File: src/rtl/ofs_fim_mem_if_pkg.sv
// ofs_fim_mem_if_pkg: shared types and defaults for the EMIF AXI credit gate
package ofs_fim_mem_if_pkg;
  typedef enum logic [1:0] {GATE_RUN, GATE_DRAIN, GATE_IDLE} emif_gate_state_e;
  localparam int EMIF_RD_BEATS_MAX  = 256;
  localparam int EMIF_WR_BURSTS_MAX = 64;
  localparam int EMIF_ARLEN_WIDTH   = 8;
endpackage

File: src/rtl/ofs_fim_emif_axi_mm_if.sv
// ofs_fim_emif_axi_mm_if: AXI-4 memory-mapped bundle between AFU and EMIF
interface ofs_fim_emif_axi_mm_if #(
  parameter int ID_W   = 4,
  parameter int ADDR_W = 32,
  parameter int DATA_W = 64,
  parameter int LEN_W  = 8
);
  logic              clk;
  logic              rst_n;
  logic              awvalid, awready;
  logic [ID_W-1:0]   awid;
  logic [ADDR_W-1:0] awaddr;
  logic [LEN_W-1:0]  awlen;
  logic [2:0]        awsize;
  logic [1:0]        awburst;
  logic              wvalid, wready;
  logic [DATA_W-1:0] wdata;
  logic [DATA_W/8-1:0] wstrb;
  logic              wlast;
  logic              bvalid, bready;
  logic [ID_W-1:0]   bid;
  logic [1:0]        bresp;
  logic              arvalid, arready;
  logic [ID_W-1:0]   arid;
  logic [ADDR_W-1:0] araddr;
  logic [LEN_W-1:0]  arlen;
  logic [2:0]        arsize;
  logic [1:0]        arburst;
  logic              rvalid, rready;
  logic [ID_W-1:0]   rid;
  logic [DATA_W-1:0] rdata;
  logic [1:0]        rresp;
  logic              rlast;
  modport emif (
    output clk, rst_n, awready, wready, bvalid, bid, bresp, arready, rvalid, rid, rdata, rresp, rlast,
    input  awvalid, awid, awaddr, awlen, awsize, awburst, wvalid, wdata, wstrb, wlast, bready,
           arvalid, arid, araddr, arlen, arsize, arburst, rready
  );
  modport user (
    input  clk, rst_n, awready, wready, bvalid, bid, bresp, arready, rvalid, rid, rdata, rresp, rlast,
    output awvalid, awid, awaddr, awlen, awsize, awburst, wvalid, wdata, wstrb, wlast, bready,
           arvalid, arid, araddr, arlen, arsize, arburst, rready
  );
endinterface

File: src/rtl/ofs_fim_credit_cnt.sv
// ofs_fim_credit_cnt: up/down credit counter with net add, zero saturation and underflow pulse
module ofs_fim_credit_cnt #(
  parameter int W = 8
) (
  input  logic         clk,
  input  logic         rst,
  input  logic [W-1:0] inc,
  input  logic         dec,
  output logic [W-1:0] cnt,
  output logic [W-1:0] cnt_nxt,
  output logic         underflow
);
  logic [W:0] sum;
  always_comb begin
    underflow = dec && cnt == '0;
    sum       = {1'b0, cnt} + {1'b0, inc} - (W+1)'(dec && !underflow);
    cnt_nxt   = sum[W] ? '1 : sum[W-1:0];
  end
  always_ff @(posedge clk) begin
    if (rst) cnt <= '0;
    else     cnt <= cnt_nxt;
  end
endmodule

File: src/rtl/ofs_fim_emif_axi_credit_gate.sv
// ofs_fim_emif_axi_credit_gate: caps outstanding EMIF read beats / write bursts and
// provides a drain handshake; only AR/AW valid/ready are gated, everything else passes through.
module ofs_fim_emif_axi_credit_gate
  import ofs_fim_mem_if_pkg::*;
#(
  parameter int RD_BEATS_MAX  = EMIF_RD_BEATS_MAX,
  parameter int WR_BURSTS_MAX = EMIF_WR_BURSTS_MAX,
  parameter int ARLEN_WIDTH   = EMIF_ARLEN_WIDTH,
  localparam int RC_W = $clog2(RD_BEATS_MAX + 1),
  localparam int WC_W = $clog2(WR_BURSTS_MAX + 1)
) (
  input  logic                   clk,
  input  logic                   rst,
  ofs_fim_emif_axi_mm_if.emif    afu_mem,
  ofs_fim_emif_axi_mm_if.user    emif_mem,
  input  logic                   drain_req,
  output logic                   drained,
  output logic [RC_W-1:0]        rd_cnt,
  output logic [WC_W-1:0]        wr_cnt,
  output logic                   err_underflow
);
  localparam int RN = RC_W + 1;
  if (RD_BEATS_MAX < (1 << ARLEN_WIDTH) || WR_BURSTS_MAX < 1) begin : g_param_err
    $error("credit gate: RD_BEATS_MAX must cover a max burst and WR_BURSTS_MAX must be >= 1");
  end
  emif_gate_state_e state, state_nxt;
  logic            run, rd_ok, wr_ok, ar_hs, aw_hs, r_hs, b_hs, rd_uf, wr_uf;
  logic [RC_W-1:0] rd_inc, rd_nxt;
  logic [WC_W-1:0] wr_nxt;
  always_ff @(posedge clk) begin
    if (rst) state <= GATE_RUN;
    else     state <= state_nxt;
  end
  // DRAIN looks at next-cycle counts so drained rises right after the last retiring response
  always_comb begin
    state_nxt = state == GATE_RUN ? (drain_req ? GATE_DRAIN : GATE_RUN)
              : !drain_req        ? GATE_RUN
              : (rd_nxt == '0 && wr_nxt == '0) ? GATE_IDLE : state;
  end
  always_comb begin
    run     = state == GATE_RUN && !rst;
    drained = state == GATE_IDLE;
  end
  always_comb begin
    rd_ok  = run && ({1'b0, rd_cnt} + RN'(afu_mem.arlen) + RN'(1) <= RN'(RD_BEATS_MAX));
    wr_ok  = run && (wr_cnt < WC_W'(WR_BURSTS_MAX));
    ar_hs  = afu_mem.arvalid && emif_mem.arready && rd_ok;
    aw_hs  = afu_mem.awvalid && emif_mem.awready && wr_ok;
    r_hs   = emif_mem.rvalid && afu_mem.rready;
    b_hs   = emif_mem.bvalid && afu_mem.bready;
    rd_inc = ar_hs ? RC_W'(afu_mem.arlen) + RC_W'(1) : '0;
  end
  ofs_fim_credit_cnt #(.W(RC_W)) u_rd_cnt (
    .clk(clk), .rst(rst), .inc(rd_inc), .dec(r_hs), .cnt(rd_cnt), .cnt_nxt(rd_nxt), .underflow(rd_uf)
  );
  ofs_fim_credit_cnt #(.W(WC_W)) u_wr_cnt (
    .clk(clk), .rst(rst), .inc(WC_W'(aw_hs)), .dec(b_hs), .cnt(wr_cnt), .cnt_nxt(wr_nxt), .underflow(wr_uf)
  );
  always_ff @(posedge clk) begin
    if (rst)                 err_underflow <= 1'b0;
    else if (rd_uf || wr_uf) err_underflow <= 1'b1;
  end
  assign afu_mem.clk      = clk;
  assign afu_mem.rst_n    = ~rst;
  assign emif_mem.arvalid = afu_mem.arvalid && rd_ok;
  assign afu_mem.arready  = emif_mem.arready && rd_ok;
  assign emif_mem.awvalid = afu_mem.awvalid && wr_ok;
  assign afu_mem.awready  = emif_mem.awready && wr_ok;
  assign emif_mem.arid    = afu_mem.arid;
  assign emif_mem.araddr  = afu_mem.araddr;
  assign emif_mem.arlen   = afu_mem.arlen;
  assign emif_mem.arsize  = afu_mem.arsize;
  assign emif_mem.arburst = afu_mem.arburst;
  assign emif_mem.awid    = afu_mem.awid;
  assign emif_mem.awaddr  = afu_mem.awaddr;
  assign emif_mem.awlen   = afu_mem.awlen;
  assign emif_mem.awsize  = afu_mem.awsize;
  assign emif_mem.awburst = afu_mem.awburst;
  assign emif_mem.wvalid  = afu_mem.wvalid;
  assign emif_mem.wdata   = afu_mem.wdata;
  assign emif_mem.wstrb   = afu_mem.wstrb;
  assign emif_mem.wlast   = afu_mem.wlast;
  assign afu_mem.wready   = emif_mem.wready;
  assign afu_mem.bvalid   = emif_mem.bvalid;
  assign afu_mem.bid      = emif_mem.bid;
  assign afu_mem.bresp    = emif_mem.bresp;
  assign emif_mem.bready  = afu_mem.bready;
  assign afu_mem.rvalid   = emif_mem.rvalid;
  assign afu_mem.rid      = emif_mem.rid;
  assign afu_mem.rdata    = emif_mem.rdata;
  assign afu_mem.rresp    = emif_mem.rresp;
  assign afu_mem.rlast    = emif_mem.rlast;
  assign emif_mem.rready  = afu_mem.rready;
endmodule

File: src/flat_wrapper.sv
// flat-port wrapper written by rule: the top's interface ports become plain ports
module ofs_fim_emif_axi_credit_gate_flat import ofs_fim_mem_if_pkg::*;
#(
  parameter int RD_BEATS_MAX  = EMIF_RD_BEATS_MAX,
  parameter int WR_BURSTS_MAX = EMIF_WR_BURSTS_MAX,
  parameter int ARLEN_WIDTH   = EMIF_ARLEN_WIDTH,
  localparam int RC_W = $clog2(RD_BEATS_MAX + 1),
  localparam int WC_W = $clog2(WR_BURSTS_MAX + 1)
)
  (clk, rst, drain_req, drained, rd_cnt, wr_cnt, err_underflow, afu_mem_clk, afu_mem_rst_n, afu_mem_awready, afu_mem_wready, afu_mem_bvalid, afu_mem_bid, afu_mem_bresp, afu_mem_arready, afu_mem_rvalid, afu_mem_rid, afu_mem_rdata, afu_mem_rresp, afu_mem_rlast, afu_mem_awvalid, afu_mem_awid, afu_mem_awaddr, afu_mem_awlen, afu_mem_awsize, afu_mem_awburst, afu_mem_wvalid, afu_mem_wdata, afu_mem_wstrb, afu_mem_wlast, afu_mem_bready, afu_mem_arvalid, afu_mem_arid, afu_mem_araddr, afu_mem_arlen, afu_mem_arsize, afu_mem_arburst, afu_mem_rready, emif_mem_clk, emif_mem_rst_n, emif_mem_awready, emif_mem_wready, emif_mem_bvalid, emif_mem_bid, emif_mem_bresp, emif_mem_arready, emif_mem_rvalid, emif_mem_rid, emif_mem_rdata, emif_mem_rresp, emif_mem_rlast, emif_mem_awvalid, emif_mem_awid, emif_mem_awaddr, emif_mem_awlen, emif_mem_awsize, emif_mem_awburst, emif_mem_wvalid, emif_mem_wdata, emif_mem_wstrb, emif_mem_wlast, emif_mem_bready, emif_mem_arvalid, emif_mem_arid, emif_mem_araddr, emif_mem_arlen, emif_mem_arsize, emif_mem_arburst, emif_mem_rready);
  ofs_fim_emif_axi_mm_if #(.LEN_W(4)) afu_mem_i ();
  ofs_fim_emif_axi_mm_if #(.LEN_W(4)) emif_mem_i ();
  input  logic clk;
  input  logic rst;
  input  logic drain_req;
  output logic drained;
  output logic [RC_W-1:0] rd_cnt;
  output logic [WC_W-1:0] wr_cnt;
  output logic err_underflow;
  output wire logic [$bits(afu_mem_i.clk)-1:0] afu_mem_clk;
  output wire logic [$bits(afu_mem_i.rst_n)-1:0] afu_mem_rst_n;
  output wire logic [$bits(afu_mem_i.awready)-1:0] afu_mem_awready;
  output wire logic [$bits(afu_mem_i.wready)-1:0] afu_mem_wready;
  output wire logic [$bits(afu_mem_i.bvalid)-1:0] afu_mem_bvalid;
  output wire logic [$bits(afu_mem_i.bid)-1:0] afu_mem_bid;
  output wire logic [$bits(afu_mem_i.bresp)-1:0] afu_mem_bresp;
  output wire logic [$bits(afu_mem_i.arready)-1:0] afu_mem_arready;
  output wire logic [$bits(afu_mem_i.rvalid)-1:0] afu_mem_rvalid;
  output wire logic [$bits(afu_mem_i.rid)-1:0] afu_mem_rid;
  output wire logic [$bits(afu_mem_i.rdata)-1:0] afu_mem_rdata;
  output wire logic [$bits(afu_mem_i.rresp)-1:0] afu_mem_rresp;
  output wire logic [$bits(afu_mem_i.rlast)-1:0] afu_mem_rlast;
  input wire logic [$bits(afu_mem_i.awvalid)-1:0] afu_mem_awvalid;
  input wire logic [$bits(afu_mem_i.awid)-1:0] afu_mem_awid;
  input wire logic [$bits(afu_mem_i.awaddr)-1:0] afu_mem_awaddr;
  input wire logic [$bits(afu_mem_i.awlen)-1:0] afu_mem_awlen;
  input wire logic [$bits(afu_mem_i.awsize)-1:0] afu_mem_awsize;
  input wire logic [$bits(afu_mem_i.awburst)-1:0] afu_mem_awburst;
  input wire logic [$bits(afu_mem_i.wvalid)-1:0] afu_mem_wvalid;
  input wire logic [$bits(afu_mem_i.wdata)-1:0] afu_mem_wdata;
  input wire logic [$bits(afu_mem_i.wstrb)-1:0] afu_mem_wstrb;
  input wire logic [$bits(afu_mem_i.wlast)-1:0] afu_mem_wlast;
  input wire logic [$bits(afu_mem_i.bready)-1:0] afu_mem_bready;
  input wire logic [$bits(afu_mem_i.arvalid)-1:0] afu_mem_arvalid;
  input wire logic [$bits(afu_mem_i.arid)-1:0] afu_mem_arid;
  input wire logic [$bits(afu_mem_i.araddr)-1:0] afu_mem_araddr;
  input wire logic [$bits(afu_mem_i.arlen)-1:0] afu_mem_arlen;
  input wire logic [$bits(afu_mem_i.arsize)-1:0] afu_mem_arsize;
  input wire logic [$bits(afu_mem_i.arburst)-1:0] afu_mem_arburst;
  input wire logic [$bits(afu_mem_i.rready)-1:0] afu_mem_rready;
  input wire logic [$bits(emif_mem_i.clk)-1:0] emif_mem_clk;
  input wire logic [$bits(emif_mem_i.rst_n)-1:0] emif_mem_rst_n;
  input wire logic [$bits(emif_mem_i.awready)-1:0] emif_mem_awready;
  input wire logic [$bits(emif_mem_i.wready)-1:0] emif_mem_wready;
  input wire logic [$bits(emif_mem_i.bvalid)-1:0] emif_mem_bvalid;
  input wire logic [$bits(emif_mem_i.bid)-1:0] emif_mem_bid;
  input wire logic [$bits(emif_mem_i.bresp)-1:0] emif_mem_bresp;
  input wire logic [$bits(emif_mem_i.arready)-1:0] emif_mem_arready;
  input wire logic [$bits(emif_mem_i.rvalid)-1:0] emif_mem_rvalid;
  input wire logic [$bits(emif_mem_i.rid)-1:0] emif_mem_rid;
  input wire logic [$bits(emif_mem_i.rdata)-1:0] emif_mem_rdata;
  input wire logic [$bits(emif_mem_i.rresp)-1:0] emif_mem_rresp;
  input wire logic [$bits(emif_mem_i.rlast)-1:0] emif_mem_rlast;
  output wire logic [$bits(emif_mem_i.awvalid)-1:0] emif_mem_awvalid;
  output wire logic [$bits(emif_mem_i.awid)-1:0] emif_mem_awid;
  output wire logic [$bits(emif_mem_i.awaddr)-1:0] emif_mem_awaddr;
  output wire logic [$bits(emif_mem_i.awlen)-1:0] emif_mem_awlen;
  output wire logic [$bits(emif_mem_i.awsize)-1:0] emif_mem_awsize;
  output wire logic [$bits(emif_mem_i.awburst)-1:0] emif_mem_awburst;
  output wire logic [$bits(emif_mem_i.wvalid)-1:0] emif_mem_wvalid;
  output wire logic [$bits(emif_mem_i.wdata)-1:0] emif_mem_wdata;
  output wire logic [$bits(emif_mem_i.wstrb)-1:0] emif_mem_wstrb;
  output wire logic [$bits(emif_mem_i.wlast)-1:0] emif_mem_wlast;
  output wire logic [$bits(emif_mem_i.bready)-1:0] emif_mem_bready;
  output wire logic [$bits(emif_mem_i.arvalid)-1:0] emif_mem_arvalid;
  output wire logic [$bits(emif_mem_i.arid)-1:0] emif_mem_arid;
  output wire logic [$bits(emif_mem_i.araddr)-1:0] emif_mem_araddr;
  output wire logic [$bits(emif_mem_i.arlen)-1:0] emif_mem_arlen;
  output wire logic [$bits(emif_mem_i.arsize)-1:0] emif_mem_arsize;
  output wire logic [$bits(emif_mem_i.arburst)-1:0] emif_mem_arburst;
  output wire logic [$bits(emif_mem_i.rready)-1:0] emif_mem_rready;
  assign afu_mem_clk = afu_mem_i.clk;
  assign afu_mem_rst_n = afu_mem_i.rst_n;
  assign afu_mem_awready = afu_mem_i.awready;
  assign afu_mem_wready = afu_mem_i.wready;
  assign afu_mem_bvalid = afu_mem_i.bvalid;
  assign afu_mem_bid = afu_mem_i.bid;
  assign afu_mem_bresp = afu_mem_i.bresp;
  assign afu_mem_arready = afu_mem_i.arready;
  assign afu_mem_rvalid = afu_mem_i.rvalid;
  assign afu_mem_rid = afu_mem_i.rid;
  assign afu_mem_rdata = afu_mem_i.rdata;
  assign afu_mem_rresp = afu_mem_i.rresp;
  assign afu_mem_rlast = afu_mem_i.rlast;
  assign afu_mem_i.awvalid = afu_mem_awvalid;
  assign afu_mem_i.awid = afu_mem_awid;
  assign afu_mem_i.awaddr = afu_mem_awaddr;
  assign afu_mem_i.awlen = afu_mem_awlen;
  assign afu_mem_i.awsize = afu_mem_awsize;
  assign afu_mem_i.awburst = afu_mem_awburst;
  assign afu_mem_i.wvalid = afu_mem_wvalid;
  assign afu_mem_i.wdata = afu_mem_wdata;
  assign afu_mem_i.wstrb = afu_mem_wstrb;
  assign afu_mem_i.wlast = afu_mem_wlast;
  assign afu_mem_i.bready = afu_mem_bready;
  assign afu_mem_i.arvalid = afu_mem_arvalid;
  assign afu_mem_i.arid = afu_mem_arid;
  assign afu_mem_i.araddr = afu_mem_araddr;
  assign afu_mem_i.arlen = afu_mem_arlen;
  assign afu_mem_i.arsize = afu_mem_arsize;
  assign afu_mem_i.arburst = afu_mem_arburst;
  assign afu_mem_i.rready = afu_mem_rready;
  assign emif_mem_i.clk = emif_mem_clk;
  assign emif_mem_i.rst_n = emif_mem_rst_n;
  assign emif_mem_i.awready = emif_mem_awready;
  assign emif_mem_i.wready = emif_mem_wready;
  assign emif_mem_i.bvalid = emif_mem_bvalid;
  assign emif_mem_i.bid = emif_mem_bid;
  assign emif_mem_i.bresp = emif_mem_bresp;
  assign emif_mem_i.arready = emif_mem_arready;
  assign emif_mem_i.rvalid = emif_mem_rvalid;
  assign emif_mem_i.rid = emif_mem_rid;
  assign emif_mem_i.rdata = emif_mem_rdata;
  assign emif_mem_i.rresp = emif_mem_rresp;
  assign emif_mem_i.rlast = emif_mem_rlast;
  assign emif_mem_awvalid = emif_mem_i.awvalid;
  assign emif_mem_awid = emif_mem_i.awid;
  assign emif_mem_awaddr = emif_mem_i.awaddr;
  assign emif_mem_awlen = emif_mem_i.awlen;
  assign emif_mem_awsize = emif_mem_i.awsize;
  assign emif_mem_awburst = emif_mem_i.awburst;
  assign emif_mem_wvalid = emif_mem_i.wvalid;
  assign emif_mem_wdata = emif_mem_i.wdata;
  assign emif_mem_wstrb = emif_mem_i.wstrb;
  assign emif_mem_wlast = emif_mem_i.wlast;
  assign emif_mem_bready = emif_mem_i.bready;
  assign emif_mem_arvalid = emif_mem_i.arvalid;
  assign emif_mem_arid = emif_mem_i.arid;
  assign emif_mem_araddr = emif_mem_i.araddr;
  assign emif_mem_arlen = emif_mem_i.arlen;
  assign emif_mem_arsize = emif_mem_i.arsize;
  assign emif_mem_arburst = emif_mem_i.arburst;
  assign emif_mem_rready = emif_mem_i.rready;
  ofs_fim_emif_axi_credit_gate #(.RD_BEATS_MAX(RD_BEATS_MAX), .WR_BURSTS_MAX(WR_BURSTS_MAX), .ARLEN_WIDTH(ARLEN_WIDTH)) u_core (.clk(clk), .rst(rst), .afu_mem(afu_mem_i), .emif_mem(emif_mem_i), .drain_req(drain_req), .drained(drained), .rd_cnt(rd_cnt), .wr_cnt(wr_cnt), .err_underflow(err_underflow));
endmodule
File: config.mk
export PLATFORM = asap7
export DESIGN_NAME = ofs_fim_emif_axi_credit_gate_flat
export DESIGN_NICKNAME = d
export VERILOG_FILES = /design/src/rtl/ofs_fim_mem_if_pkg.sv /design/src/rtl/ofs_fim_emif_axi_mm_if.sv /design/src/rtl/ofs_fim_credit_cnt.sv /design/src/rtl/ofs_fim_emif_axi_credit_gate.sv /design/src/flat_wrapper.sv
export SDC_FILE = /design/constraint.sdc
export NUM_CORES = 1
export LEC_CHECK = 0
export BUFFER_PORTS_ARGS = -buffer_cell BUFx2_ASAP7_75t_R
export CAP_MARGIN = 20
export CORE_AREA = 1 1 17 17.2
export CORNER = BC
export CTS_CLUSTER_DIAMETER = 40
export CTS_CLUSTER_SIZE = 40
export DETAILED_ROUTE_END_ITERATION = 6
export DIE_AREA = 0 0 18 18.2
export GPL_ROUTABILITY_DRIVEN = 0
export PLACE_DENSITY_LB_ADDON = 0.25
export SYNTH_ARGS = -nofsm -noshare
export SYNTH_HDL_FRONTEND = slang
export SYNTH_SLANG_ARGS = --single-unit
File: constraint.sdc
# times in ps, capacitances in fF
create_clock -name clk -period 440 [get_ports clk]
set_input_delay 88 -clock clk [delete_from_list [all_inputs] [get_ports clk]]
set_output_delay 88 -clock clk [all_outputs]
set_load 2 [all_outputs]
==> metrics.yaml, run 1 <==
routed_wl_um: 1100
yosysSeqAreaShare: 0.117
cts_setup_buffers: 0
synth_top_flop_cell: "DFFHQNx1"
start_util: 0.186
grt_usage: 0.0377
startpoint_type: "flip-flop"
numCtsBuffers: 3
cts_resized: 0
layout_common_cells: "47 x BUFx2, 27 x INVx1, 22 x AND3x1"
coreArea_um2: 254
ant_nets: 0
tns_ps: 0
ir_drop_v: 0.00257
syn_area_um2: 47.3
p_sw_mw: 0.272
hp-class: "flip-flop to flip-flop"
drv_slew: 0
row_count: 59
cts_hold_buf: 0
syn-num-nets: 752
arrival_ps: 424
run_status: "finished, final reports clean"
clkPwrFrac: 0.076
p_int_mw: 0.349
grt.busiest_layer: "M2"
clkTransAtPathRegs_ps: 17
path_cells: "OR4x1 -> AO21x1 -> AOI221x1 -> BUFx6f -> OA31x2 -> OR2x2 -> FAx1 -> AND4x1 -> AND4x1 -> AND4x1 -> NAND3x1 -> OR4x1 -> OAI22x1"
power.density_nw_per_um2: 16800
die_w_um: 18
diodes: 0
dieArea_um2: 328
pwr-share-seq: 0.213
overflow: 0
m3_usage: 0.0561
cpPeakStageDelay_ps: 53
syn_inst: 495
drc: 0
place_area_um2: 36.6
grt_pass1_vias: 2630
die_h_um: 18.2
fin_crit_sh: 0.894
wl_m2_um: 380
period_needed_ps: 393
area_growth_pct: -21.7
sw_frac_of_total: 0.438
p_leak_nw: 22.9
vias: 2921
grt_pass1_wl_um: 1520
cp_slowest_cell: "DFFHQNx1"
clock_skew_ps: 1.38
synth-seq-cells: 19
design_area_um2: 37.0
drv_cap: 0
rsz0062_at_grt: "false"
yosys.area_share.adder: 0.00864
final_nets: 563
setup_viol: 0
synth_compound_area_frac: 0.154
yosysUniqueCellTypes: 38
place_hpwl_um: 912
postSynthAreaPerCell_um2: 0.0955
layout_commonest_cell: "BUFx2"
synthArstFlopShare: 0
ys_warn_count: 1
synth-xor-area-share: 0.0716
required_ps: 470
h-tree-depth: 1
p_comb_frac: 0.711
total_power_mw: 0.620
first_pass_iters: 3
m2_usage: 0.0739
crit_top_cell: "AND4x1"
io_buffers: 46
wl_m3_um: 370
viasPerCell: 6.91
timing_worst_setup_path_type: "flip-flop to flip-flop"
worst_pin_slew_ps: 60.6
drive_above_1_share: 0.430
fill_cells: 1047
synth_comb_area_leader: "buffers and inverters"
drtIter0Drc: 44
clock_latency_ps: 39
max-slew-margin-rel: 0.811
pin_count: 525
path_max_fanout: 6
synthSimpleGateAreaFrac: 0.221
final_hold_viol_count: 0
grt_use_m4: 0.00789
clock-root-buffer: "BUFx4"
clock_path_buffers: 2
grt_start_max_net_pins: 14
crit_path_end_kind: "flip-flop"
wl_per_cell_um: 2.60
max_clock_freq_ghz: 2.54
cts_tree: "built"
m4_length_um: 103
-- power groups by stage --
stage	Clock (mW)	Sequential [mW]	Combinational, mW
2_1_floorplan	0.00579	0.126	0.453
4_1_cts	0.0482	0.133	0.446
3_3_place_gp	0.00579	0.136	0.444
3_5_place_dp	0.00579	0.135	0.445
6_report	0.0473	0.132	0.441
5_1_grt	0.0504	0.134	0.463
-- synthesized netlist by cell type, types with 4 or more instances --
library cell,n,area (um^2)
AOI21x1,7,0.816
INVx1,27,1.18
NOR2x1,20,1.75
XNOR2x2,17,2.73
OA31x2,5,1.09
OR2x2,4,0.350
OAI21x1,7,0.816
DFFHQNx1,19,5.54
OR4x1,4,0.408
OR3x1,14,1.22
AND2x2,18,1.57
OA21x2,8,0.816
BUFx2,251,18.3
NAND2x1,12,1.05
AND4x1,12,1.22
AO21x1,14,1.22
AND3x1,22,1.92
-- area by class of cell --
cell class | count | area, um^2 | share of cell area
inverter | 29 | 1.31 | 0.0355
sequential | 19 | 5.54 | 0.150
clock buffer | 5 | 0.452 | 0.0122
multi-input combinational | 191 | 21.5 | 0.581
timing repair buffer | 61 | 4.74 | 0.128
tap | 118 | 3.44 | 0.0930
-- worst paths after layout --
kind                                                         from                           end  slack (ps)  depth (start not counted)
worst max-delay path            u_core.u_rd_cnt.cnt[7]$_SDFF_PP0_  u_core.state[1]$_SDFFE_PP0P_          47                         13
worst max register to register  u_core.u_rd_cnt.cnt[7]$_SDFF_PP0_  u_core.state[1]$_SDFFE_PP0P_          47                         13
worst min register to register       u_core.state[1]$_SDFFE_PP0P_  u_core.state[1]$_SDFFE_PP0P_          40                          1
worst min-delay path                 u_core.state[1]$_SDFFE_PP0P_  u_core.state[1]$_SDFFE_PP0P_          40                          1
-- kinds of logic after synthesis --
group / count (synthesis)
and+or+nand+nor: 112
xor gates and xnor gates: 21
buffers and inverters: 285
adders and majority gates: 2
AOI/OAI and AO/OA: 56
DFF: 19
-- flip-flops by register name (all words and copies together), names as in the netlist --
signal,cells
u_core.u_wr_cnt.cnt,7
u_core.u_rd_cnt.cnt,9
u_core.err_underflow,1
u_core.state,2
-- metal layers --
metal	vias up	part of all wire
M7	-	0.014
M6	4	0.060
M5	132	0.15
M4	337	0.094
M3	172	0.34
M2	1298	0.35
M1	978	-
-- stage by stage --
step           utilization  setup WS [ps]  hold slack [ps]  cells
2_1_floorplan            -           18.8             38.0    495
3_3_place_gp         0.144           11.9             40.7    419
3_5_place_dp         0.144           9.80             40.3    419
4_1_cts              0.146           45.9             40.7    423
5_1_grt              0.146           33.6             42.3    423
6_report             0.146           46.7             40.3    423
-- worst max-delay path, delay by kind of cell (launching register included) --
| kind | cells | cell delay [ps] |
|---|---|---|
| buffers and inverters | 1 | 22 |
| and+or+nand+nor | 7 | 170 |
| DFF | 1 | 53 |
| adders and majority gates | 1 | 48 |
| AOI/OAI and AO/OA | 4 | 88 |
Power figures use the tool's default switching activity.
==> inputs of run 2 (changes only) <==
==> constraint.sdc (replaced) <==
# times in ps, capacitances in fF
create_clock -name clk -period 440 [get_ports clk]
set_input_delay 22 -clock clk [delete_from_list [all_inputs] [get_ports clk]]
set_output_delay 22 -clock clk [all_outputs]
set_load 2 [all_outputs]
==> run 2 against run 1 <==
Sequential power about the same. Register-to-register slack improved by 7 ps. Power decreased by 0.59%. Core utilization decreased by 0.25 points. Final area decreased by 1.7%. Worst hold slack got worse by 40 ps. Global-route usage about the same. Clock skew increased by 0.15 ps. Fmax increased by 1.9%. Sequential cell count unchanged. Non-clock buffer count decreased by 7.
==> metrics.yaml, run 2 (same netlist as run 1, synthesis figures left out) <==
place_area_um2: 35.9
required_ps: 471
numCtsBuffers: 3
rsz0062_at_grt: "false"
largest_reg_flops: 9
final_hold_viol_count: 0
place_hpwl_um: 912
drv_slew: 0
cpPeakStageDelay_ps: 55
hp-class: "input port to flip-flop"
routed_wl_um: 1100
h-tree-depth: 1
layout_common_cells: "46 x BUFx2, 27 x INVx1, 22 x AND3x1"
diodes: 0
wl_m3_um: 383
path_max_fanout: 8
total_power_mw: 0.617
final_nets: 556
dp.cells: 412
cts_resized: 0
utilization: 0.143
area_growth_pct: -23.1
clock_skew_ps: 1.52
wl_per_cell_um: 2.64
cts_hold_buf: 0
clock_path_buffers: 2
design_area_um2: 36.4
clock-root-buffer: "BUFx4"
cts_setup_buffers: 0
r2r_end: "u_core.state[1]$_SDFFE_PP0P_"
grt_usage: 0.0378
drtIter0Drc: 47
worstReg2RegStart: "u_core.u_rd_cnt.cnt[6]$_SDFF_PP0_"
coreArea_um2: 254
path_cells: "OR4x1 -> AO21x1 -> AOI221x1 -> OA31x2 -> OR2x2 -> FAx1 -> AND4x1 -> AND4x1 -> AND4x1 -> NAND3x1 -> OR4x1 -> OAI22x1"
drive_above_1_share: 0.416
endpoint: "u_core.state[1]$_SDFFE_PP0P_"
period_needed_ps: 386
row_count: 59
regToRegSetupSlack_ps: 54
start_util: 0.186
crit_path_end_kind: "flip-flop"
arrival_ps: 417
regMostFlops: "u_core.u_rd_cnt.cnt"
drc: 0
timing_worst_setup_path_type: "flip-flop to flip-flop"
clock_latency_ps: 39
fill_cells: 1049
min-delay-start: "drain_req"
run_status: "finished, final reports clean"
drv_cap: 0
tns_ps: 0
die_h_um: 18.2
p_leak_nw: 22.3
grt_pass1_wl_um: 1530
viasPerCell: 7.00
ant_nets: 0
grt_start_max_net_pins: 14
crit_top_cell: "AND4x1"
power.density_nw_per_um2: 17000
die_w_um: 18
vias: 2911
max_clock_freq_ghz: 2.59
startpoint: "u_core.u_rd_cnt.cnt[6]$_SDFF_PP0_"
fin_crit_sh: 0.877
max-slew-margin-rel: 0.782
pin_count: 525
clkTransAtPathRegs_ps: 17
first_pass_iters: 2
startpoint_type: "flip-flop"
cts_tree: "built"
overflow: 0
grt_pass1_vias: 2681
wl_m2_um: 355
dieArea_um2: 328
r2r.worst_path.cells: 12
layout_commonest_cell: "BUFx2"
m4_length_um: 111
worst_pin_slew_ps: 69.8
ir_drop_v: 0.00212
cp_slowest_cell: "DFFHQNx1"
io_buffers: 46
fin_cells: 416
reg.largest.list: "u_core.u_rd_cnt.cnt x9, u_core.u_wr_cnt.cnt x7, u_core.state x2"
setup_viol: 0
==> run 2: cell count changes in the layout (fill, tap and decap cells not counted), sizes merged <==
cell	before	now
BUF	66	59
==> run 2: how the worst min path moves through the flow <==
stage	end	slack, ps	cells after the start
finish	u_core.state[1]$_SDFFE_PP0P_	0.6	3
global route	u_core.state[1]$_SDFFE_PP0P_	0.6	3
CTS	u_core.state[1]$_SDFFE_PP0P_	0.6	3
detailed placement	afu_mem_clk	34	1
global placement	afu_mem_clk	34	1
floorplan	u_core.u_rd_cnt.cnt[8]$_SDFF_PP0_	18	1
==> run 2: cell type report <==
type | instances | area, um^2 | area share
sequential | 19 | 5.54 | 0.152
timing repair buffer | 54 | 4.07 | 0.112
tap | 118 | 3.44 | 0.0946
multi-input combinational | 191 | 21.5 | 0.591
clock buffer | 5 | 0.496 | 0.0136
inverter | 29 | 1.31 | 0.0361
==> run 2: power breakdown <==
part	internal (mW)	switching (mW)	leakage, nW
Sequential	0.104	0.0312	3.08
Clock	0.0248	0.0261	0.359
Combinational	0.217	0.213	18.8
==> run 2: routing by layer <==
layer | vias up | share of wire | GRT usage
M1 | 964 | - | -
M2 | 1297 | 0.32 | 0.0699
M3 | 183 | 0.35 | 0.0589
M4 | 331 | 0.10 | 0.00933
M5 | 132 | 0.15 | 0.0333
M6 | 4 | 0.060 | 0.0259
M7 | - | 0.014 | 0.00491
==> run 2: worst max-delay path, delay by kind of cell, from the launching register on <==
kind | cells | cell delay, ps
adders and majority gates | 1 | 48
and+or+nand+nor | 7 | 168
AOI/OAI and AO/OA | 4 | 103
DFF | 1 | 55
==> run 2: per-stage QoR <==
step / hold WS [ps] / setup WS, ps
floorplan: 18.4 / 70.9
global placement: 34.2 / 53.1
detailed placement: 34.2 / 51.6
CTS: 0.580 / 51.0
global route: 0.581 / 38.4
finish: 0.614 / 53.9
==> inputs of run 3 (changes only) <==
--- a/config.mk
+++ b/config.mk
@@ -14,6 +14,7 @@
 export DETAILED_ROUTE_END_ITERATION = 6
 export DIE_AREA = 0 0 18 18.2
 export GPL_ROUTABILITY_DRIVEN = 0
+export MAX_ROUTING_LAYER = M5
 export PLACE_DENSITY_LB_ADDON = 0.25
 export SYNTH_ARGS = -nofsm -noshare
 export SYNTH_HDL_FRONTEND = slang
==> run 3 against run 2 <==
Core utilization is essentially flat. Register-to-register slack lost 3 ps. Via count grew 0.27%. Power shrank 0.45%. First-iteration DRC count shrank 15%. Cell count is the same. Critical path type unchanged. Largest power group unchanged.
==> metrics.yaml, run 3 (same netlist as run 1, synthesis figures left out) <==
whs_ps: 1.48
cts_setup_buffers: 0
utilization: 0.143
first_pass_iters: 2
setup_viol: 0
routed_wl_um: 1110
diodes: 0
rsz0062_at_grt: "false"
viasPerCell: 7.02
wl_per_cell_um: 2.66
regToRegSetupSlack_ps: 51
cp_top_family: "simple AND/OR/NAND/NOR gates"
whs_path_depth: 3
grt_start_max_net_pins: 14
path_buf_inv: 0
h-tree-depth: 1
cts_tree: "built"
period_needed_ps: 389
ant_nets: 0
area_growth_pct: -23.2
tns_ps: 0
drc: 0
crit_path_end_kind: "flip-flop"
cpPeakStageDelay_ps: 56
path_cells: "OR4x1 -> AO21x1 -> AOI221x1 -> OA31x2 -> OR2x2 -> FAx1 -> AND4x1 -> AND4x1 -> AND4x1 -> NAND3x1 -> OR4x1 -> OAI22x1"
drv_cap: 0
min-delay-start: "drain_req"
total_power_mw: 0.614
r2r.worst_path.cells: 12
final_hold_viol_count: 0
max_clock_freq_ghz: 2.57
clock_skew_ps: 2.57
grt_usage: 0.0487
route.top_layer_used: "M5"
clock-root-buffer: "BUFx4"
cts_hold_buf: 0
start_util: 0.186
cp_slowest_cell: "DFFHQNx1"
die_h_um: 18.2
drtIter0Drc: 40
timing_worst_setup_path_type: "flip-flop to flip-flop"
power.density_nw_per_um2: 16900
hold_end: "u_core.state[1]$_SDFFE_PP0P_"
dieArea_um2: 328
ir_drop_v: 0.00227
wl_m3_um: 400
clkTransAtPathRegs_ps: 18
path_max_fanout: 8
p_comb_frac: 0.701
coreArea_um2: 254
clkPwrFrac: 0.078
crit_top_cell: "AND4x1"
drive_above_1_share: 0.416
grt_pass1_wl_um: 1520
wl_m2_um: 370
grt_pass1_vias: 2639
die_w_um: 18
m4_length_um: 169
row_count: 59
p_sw_mw: 0.272
run_status: "finished, final reports clean"
largest_reg_flops: 9
p_int_mw: 0.342
pwr-share-seq: 0.221
drv_slew: 0
clock_latency_ps: 40
reg.largest.list: "u_core.u_rd_cnt.cnt x9, u_core.u_wr_cnt.cnt x7, u_core.state x2"
layout_common_cells: "46 x BUFx2, 27 x INVx1, 22 x AND3x1"
io_buffers: 46
fin_crit_sh: 0.884
final_nets: 556
pre_cts_ws_ps: 51.9
worst_pin_slew_ps: 70.1
pin_count: 525
r2r_end: "u_core.state[1]$_SDFFE_PP0P_"
regMostFlops: "u_core.u_rd_cnt.cnt"
overflow: 0
layout_commonest_cell: "BUFx2"
place_hpwl_um: 917
required_ps: 470
max-slew-margin-rel: 0.781
layout_setup_ws_ps: 51.1
cts_resized: 0
hp-class: "input port to flip-flop"
vias: 2919
clock_path_buffers: 2
numCtsBuffers: 3
fill_cells: 1029
arrival_ps: 419
sw_frac_of_total: 0.443
p_leak_nw: 22.2
startpoint_type: "flip-flop"
worstReg2RegStart: "u_core.u_rd_cnt.cnt[6]$_SDFF_PP0_"
## run 3: power groups by stage
| stage | clock [mW] | combinational (mW) | sequential (mW) |
|---|---|---|---|
| final | 0.0480 | 0.430 | 0.135 |
| after global routing | 0.0512 | 0.451 | 0.138 |
| after CTS | 0.0490 | 0.435 | 0.136 |
| after detailed placement | 0.00579 | 0.435 | 0.139 |
| after global placement | 0.00579 | 0.434 | 0.139 |
| after floorplan | 0.00579 | 0.453 | 0.126 |
## run 3: routing by layer
layer  vias up  global-route usage
M6           0                   -
M3         200              0.0590
M7           -                   -
M2        1315              0.0716
M1         963                   -
M5           0              0.0354
M4         441              0.0227
## run 3: worst max-delay path by stage
stage	to	cells past startpoint	start
after floorplan	u_core.state[1]$_SDFFE_PP0P_	13	u_core.state[1]$_SDFFE_PP0P_
after global placement	u_core.state[1]$_SDFFE_PP0P_	12	u_core.u_rd_cnt.cnt[6]$_SDFF_PP0_
after detailed placement	u_core.state[1]$_SDFFE_PP0P_	12	u_core.u_rd_cnt.cnt[6]$_SDFF_PP0_
after CTS	u_core.state[1]$_SDFFE_PP0P_	12	u_core.u_rd_cnt.cnt[6]$_SDFF_PP0_
after global routing	u_core.state[1]$_SDFFE_PP0P_	12	u_core.u_rd_cnt.cnt[6]$_SDFF_PP0_
final	u_core.state[1]$_SDFFE_PP0P_	12	u_core.u_rd_cnt.cnt[6]$_SDFF_PP0_
## run 3: through the flow
| step | area (um^2) | std cells |
|---|---|---|
| 2_1_floorplan | 47.3 | 495 |
| 3_3_place_gp | 35.9 | 412 |
| 3_5_place_dp | 35.9 | 412 |
| 4_1_cts | 36.3 | 416 |
| 5_1_grt | 36.3 | 416 |
| 6_report | 36.3 | 416 |
## run 3: worst min-delay path: stages
cell	delay, ps
BUFx2	11
NAND2x1	12
OAI22x1	7
## run 3: area by class of cell
class	instances	area [um^2]	area share
clock inverter	1	0.0729	0.00201
timing repair buffer	54	4.07	0.112
inverter	29	1.31	0.0361
multi-input combinational	191	21.5	0.592
sequential	19	5.54	0.153
clock buffer	4	0.379	0.0104
tap	118	3.44	0.0947
